## config.mk

```make
export PLATFORM = ihp-sg13g2
export DESIGN_NAME = ofdm_rx_symbol_collector
export DESIGN_NICKNAME = d
export VERILOG_FILES = /design/src/rtl/ofdm_rx_symbol_collector.sv
export SDC_FILE = /design/constraint.sdc
export NUM_CORES = 1
export LEC_CHECK = 0
export BUFFER_PORTS_ARGS = -buffer_cell sg13g2_buf_1
export CORE_AREA = 18 18 391 394
export CTS_CLUSTER_DIAMETER = 50
export CTS_CLUSTER_SIZE = 8
export DETAILED_ROUTE_END_ITERATION = 10
export DIE_AREA = 0 0 409 412
export PLACE_DENSITY = 0.65
export SYNTH_ARGS = -nofsm -noshare
export SYNTH_HDL_FRONTEND = slang
export SYNTH_SLANG_ARGS = --single-unit
```

## constraint.sdc

```tcl
create_clock -name i_clk -period 3.2 [get_ports i_clk]
set_input_delay 0.8 -clock i_clk [delete_from_list [all_inputs] [get_ports i_clk]]
set_output_delay 0.8 -clock i_clk [all_outputs]
set_load 0.1 [all_outputs]
```

## src/rtl/ofdm_rx_symbol_collector.sv

```systemverilog
// OFDM receive symbol collector: gathers 16 samples, hands them to the FFT
// core, then latches the 1/2/4/8 Hz subcarriers from the result.
module ofdm_rx_symbol_collector #(
    parameter int N       = 16,
    parameter int PTS     = 16,
    parameter int TIMEOUT = 255
) (
    input  logic             i_clk,
    input  logic             i_rst,
    input  logic             i_valid,
    input  logic [N-1:0]     i_re,
    input  logic [N-1:0]     i_im,
    output logic             o_ready,
    output logic [PTS*N-1:0] o_fft_re,
    output logic [PTS*N-1:0] o_fft_im,
    output logic             o_fft_start,
    input  logic [PTS*N-1:0] i_fft_re,
    input  logic [PTS*N-1:0] i_fft_im,
    input  logic             i_fft_done,
    output logic [N-1:0]     o_1Hz_re,
    output logic [N-1:0]     o_1Hz_im,
    output logic [N-1:0]     o_2Hz_re,
    output logic [N-1:0]     o_2Hz_im,
    output logic [N-1:0]     o_4Hz_re,
    output logic [N-1:0]     o_4Hz_im,
    output logic [N-1:0]     o_8Hz_re,
    output logic [N-1:0]     o_8Hz_im,
    output logic             o_sym_valid,
    output logic [7:0]       o_sym_cnt,
    output logic             o_timeout
);

    localparam int TW = $clog2(TIMEOUT + 1);

    typedef enum logic [1:0] {
        COLLECT,
        SEND,
        WAIT,
        LATCH
    } state_t;

    state_t        state;
    state_t        state_nxt;
    logic [3:0]    wr_idx;
    logic [N-1:0]  buf_re [PTS];
    logic [N-1:0]  buf_im [PTS];
    logic [TW-1:0] to_cnt;
    logic          run;
    logic          accept;
    logic          done_hit;
    logic          to_hit;
    logic          unused_bins;

    // run keeps o_ready low until the first edge after reset release
    assign o_ready  = run && (state == COLLECT);
    assign accept   = i_valid && o_ready;
    assign done_hit = (state == WAIT) && i_fft_done;
    assign to_hit   = (state == WAIT) && !i_fft_done
                   && (to_cnt == TW'(TIMEOUT - 1));

    assign unused_bins = ^{i_fft_re, i_fft_im};

    always_comb begin
        for (int k = 0; k < PTS; k++) begin
            o_fft_re[k*N +: N] = buf_re[k];
            o_fft_im[k*N +: N] = buf_im[k];
        end
    end

    always_ff @(posedge i_clk or negedge i_rst) begin
        if (!i_rst) begin
            state <= COLLECT;
            run   <= 1'b0;
        end else begin
            state <= state_nxt;
            run   <= 1'b1;
        end
    end

    always_comb begin
        state_nxt   = state;
        o_fft_start = 1'b0;
        o_sym_valid = 1'b0;
        unique case (state)
            COLLECT: begin
                if (accept && wr_idx == 4'd15)
                    state_nxt = SEND;
            end
            SEND: begin
                o_fft_start = 1'b1;
                state_nxt   = WAIT;
            end
            WAIT: begin
                if (i_fft_done)
                    state_nxt = LATCH;
                else if (to_hit)
                    state_nxt = COLLECT;
            end
            LATCH: begin
                o_sym_valid = 1'b1;
                state_nxt   = COLLECT;
            end
            default: state_nxt = COLLECT;
        endcase
    end

    always_ff @(posedge i_clk or negedge i_rst) begin
        if (!i_rst) begin
            wr_idx    <= '0;
            to_cnt    <= '0;
            o_1Hz_re  <= '0;
            o_1Hz_im  <= '0;
            o_2Hz_re  <= '0;
            o_2Hz_im  <= '0;
            o_4Hz_re  <= '0;
            o_4Hz_im  <= '0;
            o_8Hz_re  <= '0;
            o_8Hz_im  <= '0;
            o_sym_cnt <= '0;
            o_timeout <= 1'b0;
            for (int k = 0; k < PTS; k++) begin
                buf_re[k] <= '0;
                buf_im[k] <= '0;
            end
        end else begin
            if (accept) begin
                buf_re[wr_idx] <= i_re;
                buf_im[wr_idx] <= i_im;
                wr_idx         <= wr_idx + 4'd1;
            end
            if (state == SEND)
                to_cnt <= '0;
            else if (state == WAIT)
                to_cnt <= to_cnt + TW'(1);
            // subcarriers 1/2/4/8 Hz live in bins 0/1/3/7
            if (done_hit) begin
                o_1Hz_re  <= i_fft_re[0*N +: N];
                o_1Hz_im  <= i_fft_im[0*N +: N];
                o_2Hz_re  <= i_fft_re[1*N +: N];
                o_2Hz_im  <= i_fft_im[1*N +: N];
                o_4Hz_re  <= i_fft_re[3*N +: N];
                o_4Hz_im  <= i_fft_im[3*N +: N];
                o_8Hz_re  <= i_fft_re[7*N +: N];
                o_8Hz_im  <= i_fft_im[7*N +: N];
                o_sym_cnt <= o_sym_cnt + 8'd1;
            end
            if (to_hit)
                o_timeout <= 1'b1;
        end
    end

endmodule

```

==> qor.txt <==
Top cells by area, synth - dfrbpq_1 (70%), mux2_1 (25%), buf_1 (1.3%), buf_8 (0.71%), buf_2 (0.56%)
Cells after DPL - 2,534
DR vias/cell - 6.172
Vias in the first global route - 18,270
Max transition margin - 74.28%
Power per cell area - 713.9 nW/um^2
R2R Setup Slk - 1.31 ns
Fin crit period - 2.153 ns
Die Ht - 412 um
Cell Area, Placed - 53,720 um^2
Site Rows - 99
Least-Margin Pin Slew - 0.6448 ns
Post-DRT Antenna Nets - 0
Post-synthesis simple-gate area fraction - 1.645%
Clock Skews - 0.03093 ns
Path depth of the worst reg2reg path - 6
Leak Pwr - 5486 nW
DRT iter0 DRCs - 704
DR vias - 16,590
Hold_ws - 0.2789 ns
Clock slew at reported path FFs - 0.02 ns
# Post-CTS Setup Buffers - 0
Htree depth - 4
Failing checks - max-fanout violations
Origin of the worst setup path - state[0]
Total I/O pin count - 1,200
Warnings, synthesis - 1
Antenna Cells - 0
Final setup violation count - 0
Startpoint Class - register
Core Footprint - 139,400 um^2
Maximum vdd ir drop - 8.043 mV
Largest net degree at the start of global routing - 17
Crit path DAT - 1.35 ns
Post-synth top area cell - dfrbpq_1
Multi-input logic area - 12,750 um^2
Commonest non-fill, non-tap cells in the layout - buf_1 (1,069), dfrbpq_1 (664), mux2_1 (642)
HPWL Detailed - 103,200 um
Gate Count Post-Synth - 1,562
Synth Area per Inst - 29.95 um^2
# fillers - 7,789
Clock Tree Root - buf_16
Worst Slack Setup Final - 1.047 ns
Tap cells - 0
Compound-Gate Fraction of Synth Area - 0.3452%
Synthesis-to-finish area growth - 26.77%
FF-to-FF End - o_fft_re[125]
Post-cts resize count - 0
Prevailing post-synth register cell - dfrbpq_1
Gpl congestion - 0.6332
Final setup TNS - 0 ns
Critical Path End Type - output pin
Main combinational cell family by area after synthesis - multiplexers
Commonest non-fill, non-tap cell in the layout - buf_1
Maxcap violations - 0
Cell variety after synth - 31
Hold crit path type - register to register
Slew Limit Fails - 0
DRT Pass-1 Iters - 4
Final worst-path cycle share - 67.28%
Top-area cell type share of the netlist area - 69.54%
Clock Sinks - 664
RSZ-0062 raised after global routing - false
Cell area after synthesis - 46,780 um^2
Full die area - 168,500 um^2
Worst Path Required - 2.40 ns
Wirelength per Cell - 46.78 um
Worst reg2reg startpoint - state[1]
Clock Path Buffers - 3
Hold_buf cts - 0
Finished Cell Area - 59,300 um^2
Finished Layout Cells - 2,688
Initial antenna violation count - 0
Routed WL - 125,800 um
CTS buffer count - 111
Register area share after synthesis - 69.54%
Status - complete, but fails checks
DRC - 0
Gr ovfl total - 0
FF/Latch Area - 32,530 um^2
Mux cell area share after synthesis - 24.90%
Syn Nets - 2,110
First-pass GRT wire length - 172,000 um
Crit Path Max Fanout - 8
IO buf count - 815
Final Hold Vio Count - 0
XOR/XNOR Fraction of Synth Area - 0.3724%
Pre-CTS worst setup slack - 0.6070 ns
Pins over their fanout limit - 1
Yosys reg bits - 664
CP endpoint - o_sym_valid
Die width - 409 um
Ratio of cells with drive above 1 in the final layout - 7.403%
Nets - 3,195
CTS tree - built
Starting Density - 33.56%
Clk Latency, worst-skew pair - 0.37 ns
Maximum clock rate - 0.4645 GHz
GR Util All Layers - 9.317%
Kind of critical path - register to output pin
-- flip-flops by register name (all words and copies together), names as in the netlist --
name	cells
o_2Hz_im	16
o_sym_cnt	8
to_cnt	8
o_2Hz_re	16
o_8Hz_re	16
run	1
wr_idx	4
o_4Hz_re	16
o_fft_im	256
o_1Hz_re	16
o_8Hz_im	16
state	2
o_timeout	1
o_1Hz_im	16
o_4Hz_im	16
o_fft_re	256
-- worst min path at each step --
stage                            start            to  slack [ns]  cells past startpoint
after floorplan              to_cnt[6]     to_cnt[6]        0.29                      2
final                        o_timeout     o_timeout        0.28                      1
after global placement    o_sym_cnt[7]  o_sym_cnt[7]        0.27                      1
after CTS                    o_timeout     o_timeout        0.28                      1
after global routing         o_timeout     o_timeout        0.29                      1
after detailed placement  o_sym_cnt[7]  o_sym_cnt[7]        0.27                      1
-- metal layers --
metal | wire [um] | global-route usage [%]
Metal5 | 50 | 0
Metal4 | 1020 | 0.002453
Metal3 | 69000 | 18.35
Metal2 | 55680 | 18.83
-- synth_stat cells, types with 7 or more instances --
master	count
inv_1	8
nor3_2	7
buf_1	87
buf_4	15
buf_8	14
xnor2_1	10
mux2_1	642
dfrbpq_1	664
buf_2	29
o21ai_1	10
nand2_1	14
nand3_1	10
-- through the flow --
step	utilization, %	power [W]
floorplan	-	0.03089
global placement	38.54	0.03419
detailed placement	38.54	0.03433
CTS	42.54	0.04234
global route	42.54	0.04333
finish	42.54	0.04233
-- critical path, stage by stage, from the launching register on --
cell and delay, ns:
dfrbpq_1 0.23, buf_1 0.18, inv_1 0.11, nor2_1 0.07, buf_1 0.40
-- cell type report --
type                       count  area share (%)
timing repair buffer        1117           14.14
clock inverter                32          0.3733
inverter                       8         0.07344
clock buffer                 122           9.039
multi-input combinational    744           21.51
sequential                   664           54.86
tie                            1         0.01224
-- cell families (layout without fill, tap and decap cells) --
group / Yosys count / in the layout
muxes: 642 / 642
and+or+nand+nor: 73 / 73
AOI/OAI and AO/OA: 17 / 17
DFF: 664 / 664
buffers and inverters: 153 / 1279
xor gates and xnor gates: 12 / 12
other: 1 / 1
-- power breakdown --
| group | switching, W | internal (W) | total, W |
|---|---|---|---|
| Sequential | 0.00134 | 0.0161 | 0.0174 |
| Combinational | 0.0140 | 0.00291 | 0.0169 |
| Clock | 0.00262 | 0.00539 | 0.00801 |
No activity file was read; power rests on OpenSTA's default activity.
